[config.mk]
export PLATFORM = ihp-sg13g2
export DESIGN_NAME = impartire_flat
export DESIGN_NICKNAME = d
export VERILOG_FILES = /design/src/rtl/fpu_pkg.sv /design/src/rtl/impartire_if.sv /design/src/rtl/fp_lzc24.sv /design/src/rtl/impartire.sv /design/src/flat_wrapper.sv
export SDC_FILE = /design/constraint.sdc
export NUM_CORES = 1
export LEC_CHECK = 0
export ABC_AREA = 1
export BUFFER_PORTS_ARGS = -buffer_cell sg13g2_buf_2
export CORE_UTILIZATION = 62
export DETAILED_ROUTE_END_ITERATION = 10
export PLACE_DENSITY = 0.85
export SLEW_MARGIN = 20
export SYNTH_ARGS = -nofsm -noshare
export SYNTH_HDL_FRONTEND = slang
export SYNTH_SLANG_ARGS = --single-unit
[constraint.sdc]
create_clock -name clk -period 7.9 [get_ports clk]
set_input_delay 1.185 -clock clk [delete_from_list [all_inputs] [get_ports clk]]
set_output_delay 1.185 -clock clk [all_outputs]
set_load 0.01 [all_outputs]
[src/rtl/fpu_pkg.sv]
// Shared binary32 constants, field layout and divider state encoding for the FPU.
package fpu_pkg;

  localparam int unsigned FP_W   = 32;
  localparam int unsigned EXP_W  = 8;
  localparam int unsigned FRAC_W = 23;
  localparam int unsigned SIG_W  = 24;
  localparam int unsigned Q_W    = 27;
  localparam int unsigned REM_W  = 25;
  localparam int unsigned CNT_W  = 5;
  localparam int unsigned LZC_W  = 5;
  localparam int unsigned E_W    = 10;

  localparam int BIAS    = 127;
  localparam int EXP_MAX = 128;
  localparam int EXP_MIN = -126;

  localparam logic [FP_W-1:0]  QNAN          = 32'h7FC0_0000;
  localparam logic [CNT_W-1:0] DIV_LAST_STEP = 5'd26;

  typedef enum logic [1:0] {
    ST_IDLE,
    ST_PREP,
    ST_DIV,
    ST_ROUND
  } div_state_e;

  typedef struct packed {
    logic              sign;
    logic [EXP_W-1:0]  exp;
    logic [FRAC_W-1:0] frac;
  } fp32_t;

endpackage

[src/rtl/impartire_if.sv]
// Start/busy/done handshake bundle between the FPU sequencer and the divider.
interface impartire_if;
  import fpu_pkg::*;

  logic            start;
  logic [FP_W-1:0] a;
  logic [FP_W-1:0] b;
  logic            busy;
  logic            done;
  logic [FP_W-1:0] div32;
  logic            dz;

  modport master (output start, a, b, input busy, done, div32, dz);
  modport slave  (input start, a, b, output busy, done, div32, dz);

endinterface

[src/rtl/fp_lzc24.sv]
// Combinational 24-bit leading-zero counter; returns 24 for an all-zero input.
module fp_lzc24
  import fpu_pkg::*;
(
  input  logic [SIG_W-1:0] in_i,
  output logic [LZC_W-1:0] cnt_o
);

  // Scan upwards so the highest set bit wins.
  always_comb begin
    cnt_o = LZC_W'(SIG_W);
    for (int i = 0; i < int'(SIG_W); i++) begin
      if (in_i[i]) cnt_o = LZC_W'(int'(SIG_W) - 1 - i);
    end
  end

endmodule

[src/rtl/impartire.sv]
// Sequential binary32 divider: unpack, 27-step restoring divide, RNE round.
module impartire
  import fpu_pkg::*;
(
  input  logic        clk,
  input  logic        rst_n,
  impartire_if.slave  bus
);

  localparam logic signed [E_W-1:0] EMIN_S = E_W'(EXP_MIN);
  localparam logic signed [E_W-1:0] EMAX_S = E_W'(EXP_MAX);

  div_state_e             state_q, state_d;
  logic [CNT_W-1:0]       cnt_q, cnt_d;
  fp32_t                  a_q, a_d, b_q, b_d;
  logic                   sign_q, sign_d;
  logic signed [E_W-1:0]  exp_q, exp_d;
  logic [REM_W-1:0]       rem_q, rem_d;
  logic [SIG_W-1:0]       mb_q, mb_d;
  logic [Q_W-1:0]         q_q, q_d;
  logic                   spec_q, spec_d, spec_dz_q, spec_dz_d;
  logic [FP_W-1:0]        spec_res_q, spec_res_d;
  logic                   busy_q, busy_d, done_q, done_d, dz_q, dz_d;
  logic [FP_W-1:0]        div32_q, div32_d;

  logic [LZC_W-1:0]       lzc_a, lzc_b;
  logic [SIG_W-1:0]       sig_a, sig_b;

  assign sig_a = {|a_q.exp, a_q.frac};
  assign sig_b = {|b_q.exp, b_q.frac};

  fp_lzc24 u_lzc_a (.in_i(sig_a), .cnt_o(lzc_a));
  fp_lzc24 u_lzc_b (.in_i(sig_b), .cnt_o(lzc_b));

  // Operand unpacking, denormal normalisation and special-case detection.
  logic signed [E_W-1:0]  ea, eb;
  logic [SIG_W-1:0]       na, nb;
  logic                   a_nan, b_nan, a_inf, b_inf, a_zero, b_zero;
  always_comb begin
    ea = (|a_q.exp) ? ($signed({2'b00, a_q.exp}) - 10'sd127) : -10'sd126;
    eb = (|b_q.exp) ? ($signed({2'b00, b_q.exp}) - 10'sd127) : -10'sd126;
    ea = ea - $signed({5'b00000, lzc_a});
    eb = eb - $signed({5'b00000, lzc_b});
    na = SIG_W'(sig_a << lzc_a);
    nb = SIG_W'(sig_b << lzc_b);
    a_nan  = (&a_q.exp) & (|a_q.frac);
    b_nan  = (&b_q.exp) & (|b_q.frac);
    a_inf  = (&a_q.exp) & ~(|a_q.frac);
    b_inf  = (&b_q.exp) & ~(|b_q.frac);
    a_zero = ~(|a_q.exp) & ~(|a_q.frac);
    b_zero = ~(|b_q.exp) & ~(|b_q.frac);
  end

  // One restoring step: subtract the divisor if it fits, then shift.
  logic [REM_W:0]   diff;
  logic             ge;
  logic [REM_W-1:0] rem_sel;
  always_comb begin
    diff    = {1'b0, rem_q} - {2'b00, mb_q};
    ge      = ~diff[REM_W];
    rem_sel = ge ? diff[REM_W-1:0] : rem_q;
  end

  // Normalise the quotient, denormalise on underflow, round to nearest even.
  logic [SIG_W-1:0]      man24, man_f;
  logic                  rnd, stk, inc, uf_zero;
  logic signed [E_W-1:0] e_n, sh;
  logic [SIG_W:0]        ext, man_r;
  logic [2*SIG_W+1:0]    wide;
  logic [EXP_W-1:0]      field;
  logic [FP_W-1:0]       res_c;
  always_comb begin
    if (q_q[26]) begin
      man24 = q_q[26:3];
      rnd   = q_q[2];
      stk   = (|q_q[1:0]) | (|rem_q);
      e_n   = exp_q;
    end else begin
      man24 = q_q[25:2];
      rnd   = q_q[1];
      stk   = q_q[0] | (|rem_q);
      e_n   = exp_q - 10'sd1;
    end
    ext     = {man24, rnd};
    sh      = '0;
    wide    = '0;
    uf_zero = 1'b0;
    if (e_n < EMIN_S) begin
      sh = EMIN_S - e_n;
      if (sh > 10'sd25) begin
        uf_zero = 1'b1;
      end else begin
        wide = {ext, 25'b0} >> sh[4:0];
        ext  = wide[49:25];
        stk  = stk | (|wide[24:0]);
      end
      e_n = EMIN_S;
    end
    inc   = ext[0] & (stk | ext[1]);
    man_r = {1'b0, ext[SIG_W:1]} + (SIG_W+1)'(inc);
    if (man_r[SIG_W]) begin
      man_f = man_r[SIG_W:1];
      e_n   = e_n + 10'sd1;
    end else begin
      man_f = man_r[SIG_W-1:0];
    end
    field = man_f[SIG_W-1] ? EXP_W'(e_n + 10'sd127) : '0;
    if (uf_zero)             res_c = {sign_q, 31'b0};
    else if (e_n >= EMAX_S)  res_c = {sign_q, 8'hFF, 23'b0};
    else                     res_c = {sign_q, field, man_f[FRAC_W-1:0]};
  end

  // Next-state and datapath control.
  always_comb begin
    state_d    = state_q;
    cnt_d      = cnt_q;
    a_d        = a_q;
    b_d        = b_q;
    sign_d     = sign_q;
    exp_d      = exp_q;
    rem_d      = rem_q;
    mb_d       = mb_q;
    q_d        = q_q;
    spec_d     = spec_q;
    spec_dz_d  = spec_dz_q;
    spec_res_d = spec_res_q;
    busy_d     = busy_q;
    done_d     = 1'b0;
    dz_d       = dz_q;
    div32_d    = div32_q;
    unique case (state_q)
      ST_IDLE: begin
        if (bus.start) begin
          a_d     = bus.a;
          b_d     = bus.b;
          state_d = ST_PREP;
        end
      end
      ST_PREP: begin
        busy_d     = 1'b1;
        sign_d     = a_q.sign ^ b_q.sign;
        exp_d      = ea - eb;
        rem_d      = {1'b0, na};
        mb_d       = nb;
        q_d        = '0;
        cnt_d      = '0;
        spec_d     = 1'b1;
        spec_dz_d  = 1'b0;
        spec_res_d = QNAN;
        if (a_nan | b_nan | (a_zero & b_zero) | (a_inf & b_inf)) begin
          spec_res_d = QNAN;
        end else if (b_zero) begin
          spec_res_d = {a_q.sign ^ b_q.sign, 8'hFF, 23'b0};
          spec_dz_d  = 1'b1;
        end else if (a_inf) begin
          spec_res_d = {a_q.sign ^ b_q.sign, 8'hFF, 23'b0};
        end else if (a_zero | b_inf) begin
          spec_res_d = {a_q.sign ^ b_q.sign, 31'b0};
        end else begin
          spec_d = 1'b0;
        end
        state_d = spec_d ? ST_ROUND : ST_DIV;
      end
      ST_DIV: begin
        q_d   = {q_q[Q_W-2:0], ge};
        rem_d = REM_W'(rem_sel << 1);
        cnt_d = cnt_q + 5'd1;
        if (cnt_q == DIV_LAST_STEP) state_d = ST_ROUND;
      end
      ST_ROUND: begin
        div32_d = spec_q ? spec_res_q : res_c;
        dz_d    = spec_q & spec_dz_q;
        done_d  = 1'b1;
        busy_d  = 1'b0;
        state_d = ST_IDLE;
      end
      default: state_d = ST_IDLE;
    endcase
  end

  // State and datapath registers.
  always_ff @(posedge clk or negedge rst_n) begin
    if (!rst_n) begin
      state_q    <= ST_IDLE;
      cnt_q      <= '0;
      a_q        <= '0;
      b_q        <= '0;
      sign_q     <= 1'b0;
      exp_q      <= '0;
      rem_q      <= '0;
      mb_q       <= '0;
      q_q        <= '0;
      spec_q     <= 1'b0;
      spec_dz_q  <= 1'b0;
      spec_res_q <= '0;
      busy_q     <= 1'b0;
      done_q     <= 1'b0;
      dz_q       <= 1'b0;
      div32_q    <= '0;
    end else begin
      state_q    <= state_d;
      cnt_q      <= cnt_d;
      a_q        <= a_d;
      b_q        <= b_d;
      sign_q     <= sign_d;
      exp_q      <= exp_d;
      rem_q      <= rem_d;
      mb_q       <= mb_d;
      q_q        <= q_d;
      spec_q     <= spec_d;
      spec_dz_q  <= spec_dz_d;
      spec_res_q <= spec_res_d;
      busy_q     <= busy_d;
      done_q     <= done_d;
      dz_q       <= dz_d;
      div32_q    <= div32_d;
    end
  end

  assign bus.busy  = busy_q;
  assign bus.done  = done_q;
  assign bus.div32 = div32_q;
  assign bus.dz    = dz_q;

endmodule
[src/flat_wrapper.sv]
// flat-port wrapper written by rule: the top's interface ports become plain ports
module impartire_flat import fpu_pkg::*;
  (clk, rst_n, bus_start, bus_a, bus_b, bus_busy, bus_done, bus_div32, bus_dz);
  impartire_if bus_i ();
  input  logic clk;
  input  logic rst_n;
  input wire logic [$bits(bus_i.start)-1:0] bus_start;
  input wire logic [$bits(bus_i.a)-1:0] bus_a;
  input wire logic [$bits(bus_i.b)-1:0] bus_b;
  output wire logic [$bits(bus_i.busy)-1:0] bus_busy;
  output wire logic [$bits(bus_i.done)-1:0] bus_done;
  output wire logic [$bits(bus_i.div32)-1:0] bus_div32;
  output wire logic [$bits(bus_i.dz)-1:0] bus_dz;
  assign bus_i.start = bus_start;
  assign bus_i.a = bus_a;
  assign bus_i.b = bus_b;
  assign bus_busy = bus_i.busy;
  assign bus_done = bus_i.done;
  assign bus_div32 = bus_i.div32;
  assign bus_dz = bus_i.dz;
  impartire u_core (.clk(clk), .rst_n(rst_n), .bus(bus_i));
endmodule
==> flow_summary_export.csv, run 1 <==
group,metric,value,unit
setup_path,critical_path_buf_inv_count,10,
setup_path,slowest_stage,"nand4_1",
cells_and_area,drive_above_1_share,0.06907,
floorplan,die_height,248.0,microns
timing,worst_slew_pin_slew,471.1,ps
synthesis,synth_cells,2382,
clock_network,cts_tree,"done",
power_and_ir_drop,p_leak,1016,nW
clock_network,root_buffer,"buf_8",
setup_path,arrival,5910,ps
clock_network,hold_buffers,0,
detailed_routing,vias_per_cell,6.429,
floorplan,die_w,248.0,microns
timing,fin_crit_sh,0.7177,
synthesis,yosysSeqAreaShare,0.3447,
setup_path,cp_common_cell,"buf_1",
detailed_routing,antenna_left,0,
floorplan,rows,55,
floorplan,design.core.area,44210,sq um
timing,drv_fanout,1,
synthesis,ys_types,35,
synthesis,syn_nets,2449,
cells_and_area,layoutNonFillerInstCount,2548,
clock_network,clock_latency,370,ps
global_route,grt_max_degree,17,
timing,rsz0062_at_grt,"no",
cells_and_area,final_cell_mix,"nand2_1 (552), o21ai_1 (261), inv_1 (258)",
setup_path,startpoint_type,"register",
global_route,gr-total-overflow,0,
synthesis,synth_flop_cell,"dfrbpq_1",
run_status,violations,"max-fanout violations",
floorplan,initial_core_util,0.6366,
clock_network,htreeDepth,5,
clock_network,clock_path_buffers,3,
timing,fmax,176.4,MHz
synthesis,yosys_warnings,1,
cells_and_area,final_common_cell,"nand2_1",
power_and_ir_drop,pwr_density_cell,205.2,nW/um^2
clock_network,cts_setup_buffers,0,
timing,relSlewSlack,0.8121,
clock_network,cts_made_buffers,49,
global_route,antenna_found_initial,0,
timing,skew,8.311,ps
timing,setup_tns,0,ps
power_and_ir_drop,vdd_ir_drop_max,12.77,mV
timing,setup-violations-final,0,
setup_path,path_class,"reg -> reg",
setup_path,endpoint_kind,"register",
synthesis,ys_ff_latch,198,
detailed_routing,wl,59.14,mm
global_route,grt_pass1_vias,15470,
detailed_routing,avgRoutedWirePerCell,23.21,microns
run,max-cap-violations,0,
placement,dp_cells,2493,
cells_and_area,num-fill-cells,2283,
timing,period_needed,5670,ps
setup_path,crit_required,8140,ps
placement,portBuffers,101,
cells_and_area,syn_to_final_growth,7.976,%
cells_and_area,nets,2611,
clock_network,path_clk_slew,30,ps
clock_network,cts_sinks,198,
timing,slew_viol_final,0,
synthesis,syn_avg_cell_area,11.81,sq um
setup_path,crit_family,"simple AND/OR/NAND/NOR gates",
floorplan,taps,0,
cells_and_area,multi_input_area,15550,sq um
setup_path,max_stage_delay,330,ps
clock_network,post_cts_resized,0,
detailed_routing,num_vias,16380,
placement,dp_hpwl,47.64,mm
setup_path,cp_max_fo,8,
detailed_routing,drc,0,
global_route,grt_usage,0.1253,
cells_and_area,register_area,9700,sq um
timing,hold_viol,0,
synthesis,synthesis.area,28140,sq um
detailed_routing,drt-initial-drc-count,1428,
cells_and_area,antenna_cells,0,
floorplan,dieArea,61530,sq um
global_route,grt_pass1_wl,94.61,mm
detailed_routing,drt_first_pass_iters,5,
placement,gp_congestion,0.5479,
run_status,status,"finished, violations left",
hold_path,min_path_type,"reg -> reg",
floorplan,io_pins,102,
worst paths after layout:
path                                startpoint                  end  slack [ps]  cells past startpoint
min in group asynchronous                rst_n       u_core.b_q[12]        1010                      1
max in group asynchronous                rst_n       u_core.q_q[12]        5370                      7
setup / recovery                u_core.q_q[26]  u_core.bus.div32[9]        2230                     36
hold / removal             u_core.bus.div32[7]  u_core.bus.div32[7]         290                      2
setup reg to reg                u_core.q_q[26]  u_core.bus.div32[9]        2230                     36
hold reg to reg            u_core.bus.div32[7]  u_core.bus.div32[7]         290                      2
state kept, by name (all words and copies together), names as in the netlist, 5 cells and up:
signal and count:
u_core.mb_q 24, u_core.q_q 27, u_core.bus.div32 32, u_core.exp_q 10, u_core.rem_q 25, u_core.cnt_q 5, u_core.a_q 32, u_core.b_q 32
where the power goes:
| part | switching, mW | internal (mW) |
|---|---|---|
| Combinational | 2.05 | 1.17 |
| Sequential | 0.213 | 1.89 |
| Clock | 0.316 | 0.604 |
| Total | 2.58 | 3.66 |
per-layer routing:
| layer | routed length, microns | vias to the layer above | global-route usage |
|---|---|---|---|
| Metal1 | - | 8182 | - |
| Metal3 | 24020 | 841 | 0.1800 |
| Metal5 | 43 | - | 0 |
| Metal2 | 29750 | 7345 | 0.3279 |
| Metal4 | 5325 | 14 | 0.009953 |
layout make-up:
type,count,share of cell area
timing repair buffer,273,0.07124
clock buffer,49,0.04950
inverter,258,0.04705
clock inverter,6,0.001075
multi-input combinational,1764,0.5119
sequential,198,0.3192
Yosys cell counts, types with 3 or more instances:
library cell	count	area, sq um
nor2b_2	3	38.10
nand2_1	552	4006
nand3_1	159	1442
inv_4	4	43.55
nor3_2	6	97.98
xnor2_1	60	870.9
o21ai_1	261	2368
buf_8	3	70.76
xor2_1	20	290.3
nor2b_1	33	299.4
a21oi_1	197	1787
and3_1	6	76.20
inv_1	252	1372
a21o_1	17	215.9
nor3_1	24	217.7
dfrbpq_1	198	9700
a221oi_1	6	87.09
nand4_1	11	119.8
nand2_2	7	76.20
or2_1	4	36.29
a22oi_1	39	423.1
nor2_1	256	1858
buf_2	13	117.9
nor4_1	18	196.0
and2_1	5	45.36
nand2b_1	46	417.3
buf_4	13	188.7
buf_1	130	943.5
mux2_1	28	508.0
buf_16	3	136.1
worst min-delay path, cell delays in order, from the launching register on:
cell and delay [ps]:
dfrbpq_1 170, nand2_1 40, o21ai_1 40
cells by family (layout without fill, tap and decap cells):
kind of cell	Yosys count	in the layout	synth area share
buf+inv	420	586	0.1026
compound gates	521	521	0.1740
mux	28	28	0.01805
xor+xnor	80	80	0.04127
flops	198	198	0.3447
simple gates	1135	1135	0.3194
stage by stage:
step | setup slack [ps] | area [sq um] | util | hold slack [ps] | power, mW
after floorplan | 4100 | 28140 | - | 267.7 | 4.555
after global placement | 2833 | 28850 | 0.6526 | 279.9 | 5.116
after detailed placement | 2382 | 28850 | 0.6526 | 281.8 | 5.224
after CTS | 2353 | 30390 | 0.6873 | 291.4 | 6.166
after global routing | 1746 | 30390 | 0.6873 | 306.1 | 6.652
final | 2230 | 30390 | 0.6873 | 288.8 | 6.234
(Power assumes the default switching activity.)
==> run 2: changes to the inputs <==
--- a/config.mk
+++ b/config.mk
@@ -5,7 +5,7 @@
 export SDC_FILE = /design/constraint.sdc
 export NUM_CORES = 1
 export LEC_CHECK = 0
-export ABC_AREA = 1
+export ABC_AREA = 0
 export BUFFER_PORTS_ARGS = -buffer_cell sg13g2_buf_2
 export CORE_UTILIZATION = 62
 export DETAILED_ROUTE_END_ITERATION = 10
==> constraint.sdc (replaced) <==
create_clock -name clk -period 5.77 [get_ports clk]
set_input_delay 0.8655 -clock clk [delete_from_list [all_inputs] [get_ports clk]]
set_output_delay 0.8655 -clock clk [all_outputs]
set_load 0.01 [all_outputs]
==> run 2 against run 1 <==
Against the previous run:
- the flow still finishes with violations (max-fanout violations)
- sequential power rose by 57%
- die area is 14% higher
- hold slack worse by 4.3 ps
- worst setup slack worse by 600 ps
- synthesized cell count is 0.55% higher
- register-to-register slack got worse by 600 ps
- via count rose by 10%
==> flow_summary_export.csv, run 2 <==
group,metric,value,unit
run_status,status,"finished, violations left",
run_status,violations,"max-fanout violations",
timing,drv_fanout,1,
hold_path,hold-path-cell-count,2,
setup_path,crit_required,6020,ps
hold_path,min-delay-start,"u_core.bus.div32[19]",
timing,period_needed,4145,ps
timing,setup_tns,0,ps
clock_network,clock_latency,380,ps
setup_path,cp_max_fo,8,
clock_network,path_clk_slew,30,ps
cells_and_area,syn_to_final_growth,2.273,%
clock_network,cts_made_buffers,49,
clock_network,cts_tree,"done",
detailed_routing,metal2Wirelength,33.24,mm
setup_path,startpoint_type,"register",
synthesis,synth_cells,2395,
setup_path,r2r_slack,1630,ps
global_route,grt_max_degree,17,
clock_network,post_cts_resized,0,
synthesis,yosys_warnings,1,
clock_network,htreeDepth,5,
floorplan,rows,60,
hold_path,min_to,"u_core.bus.div32[19]",
power_and_ir_drop,pwr_density_cell,288.5,nW/um^2
detailed_routing,vias_per_cell,7.463,
hold_path,min_path_type,"reg -> reg",
floorplan,design.core.area,52040,sq um
timing,hold_viol,0,
cells_and_area,final_common_cell,"o21ai_1",
floorplan,initial_core_util,0.6304,
cells_and_area,final_cell_mix,"o21ai_1 (227), nand2_1 (217), buf_1 (199)",
detailed_routing,num_vias,18100,
floorplan,dieArea,70240,sq um
timing,relSlewSlack,0.6926,
cells_and_area,antenna_cells,0,
detailed_routing,dr_wl_metal3,29.98,mm
floorplan,die_height,265.0,microns
setup_path,arrival,4390,ps
clock_network,hold_buffers,0,
clock_network,cts_setup_buffers,0,
detailed_routing,avgRoutedWirePerCell,29.63,microns
timing,fmax,241.3,MHz
cells_and_area,nets,2488,
setup_path,reg2reg_from,"u_core.exp_q[1]",
setup_path,endpoint_kind,"register",
timing,skew,18.53,ps
cells_and_area,drive_above_1_share,0.07340,
synthesis,syn_avg_cell_area,13.70,sq um
detailed_routing,drc,0,
power_and_ir_drop,vdd_ir_drop_max,9.308,mV
synthesis,synthesis.area,32800,sq um
power_and_ir_drop,p_leak,1346,nW
synthesis,yosysMostFrequentCell,"o21ai_1",
timing,setup-violations-final,0,
global_route,grt_pass1_vias,17070,
detailed_routing,dr_wl_metal4,8.554,mm
detailed_routing,drt-initial-drc-count,1987,
setup_path,rr_worst_depth,18,
global_route,gr-total-overflow,0,
floorplan,io_pins,102,
setup_path,path_class,"reg -> reg",
timing,fin_ws,1625,ps
synthesis,synth_flop_cell,"dfrbpq_1",
placement,portBuffers,101,
global_route,antenna_found_initial,0,
detailed_routing,wl,71.86,mm
global_route,grt_usage,0.1321,
global_route,grt_pass1_wl,112.7,mm
timing,rsz0062_at_grt,"no",
placement,dp_hpwl,56.55,mm
synthesis,ys_types,41,
timing,worst_slew_pin_slew,770.7,ps
placement,post-place-ws,1754,ps
synthesis,yosysSeqAreaShare,0.2957,
placement,gp_congestion,0.6016,
synthesis,yosysTopAreaCellShare,0.2957,
synthesis,yosys.area.top_type,"dfrbpq_1",
synthesis,syn_nets,2462,
clock_network,clock_path_buffers,3,
floorplan,die_w,265.0,microns
synthesis,ys_ff_latch,198,
timing,slew_viol_final,0,
timing,fin_crit_sh,0.7183,
detailed_routing,drt_first_pass_iters,5,
run,max-cap-violations,0,
detailed_routing,antenna_left,0,
synthesis,netlist_top_cells_count,"o21ai_1 (227), buf_1 (221), nand2_1 (217)",
floorplan,taps,0,
synthesis,yosys-top-cells-area,"dfrbpq_1 (30%), mux2_1 (11%), o21ai_1 (6.3%)",
setup_path,reg2reg_to,"u_core.bus.div32[4]",
clock_network,root_buffer,"buf_8",
clock_network,cts_sinks,198,
## run 2: cell types whose count changed in the layout (fill, tap and decap cells not counted), moves of 55 or more
cell | previous run | this run
nand2_1 | 552 | 217
nand3_1 | 159 | 95
mux2_1 | 28 | 193
inv_1 | 258 | 128
nor2_1 | 256 | 136
a221oi_1 | 6 | 61
## run 2: area by class of cell
class / count / area, sq um
inverter: 125 / 685.8
multi-input combinational: 1747 / 19270
clock inverter: 6 / 32.66
sequential: 198 / 9700
clock buffer: 49 / 1504
fill: 2651 / 18490
timing repair buffer: 300 / 2361
## run 2: worst max path at each step
stage	start	to	slack (ps)	cells past startpoint
2_1_floorplan	u_core.q_q[26]	u_core.bus.div32[11]	3120	20
3_3_place_gp	u_core.exp_q[1]	u_core.bus.div32[3]	1970	19
3_5_place_dp	u_core.exp_q[0]	u_core.bus.div32[4]	1750	19
4_1_cts	u_core.exp_q[0]	u_core.bus.div32[4]	1740	19
5_1_grt	u_core.exp_q[0]	u_core.bus.div32[4]	1310	19
6_report	u_core.exp_q[1]	u_core.bus.div32[4]	1630	18
## run 2: cell families after synthesis
| kind of cell | synth area share |
|---|---|
| buf+inv | 0.1170 |
| mux | 0.1277 |
| xor+xnor | 0.04691 |
| simple gates | 0.2293 |
| flops | 0.2957 |
| compound gates | 0.1834 |
## run 2: where the power goes
part	internal, mW	switching, mW
logic	2.14	2.96
clock network	0.827	0.449
registers	2.75	0.552
total	5.72	3.96
## run 2: through the flow
stage | cells | util | instance area (sq um) | hold WS [ps] | power (mW)
2_1_floorplan | 2395 | - | 32800 | 261.4 | 7.413
3_3_place_gp | 2370 | 0.6152 | 32010 | 273.2 | 8.003
3_5_place_dp | 2370 | 0.6152 | 32010 | 278.2 | 8.219
4_1_cts | 2425 | 0.6447 | 33550 | 287.7 | 9.534
5_1_grt | 2425 | 0.6447 | 33550 | 295.8 | 10.23
6_report | 2425 | 0.6447 | 33550 | 284.4 | 9.679
## run 2: worst max-delay path: stages (launching register included)
cell and delay [ps]:
dfrbpq_1 240, buf_1 180, and3_2 250, xnor2_1 280, buf_1 250, buf_1 220, nand2_1 170, a221oi_1 270
o21ai_1 140, or4_1 250, a221oi_1 430, and3_2 300, nand4_1 110, nand4_1 90, and2_2 120, nand3_1 250
buf_1 200, buf_1 150, o21ai_1 130
## run 2: metal layers
layer / track usage / vias up / share of wire
Metal4: 0.02193 / 13 / 0.12
Metal3: 0.1929 / 1261 / 0.42
Metal2: 0.3290 / 8329 / 0.46
Metal5: 0 / - / 0.0013
Metal1: - / 8494 / -
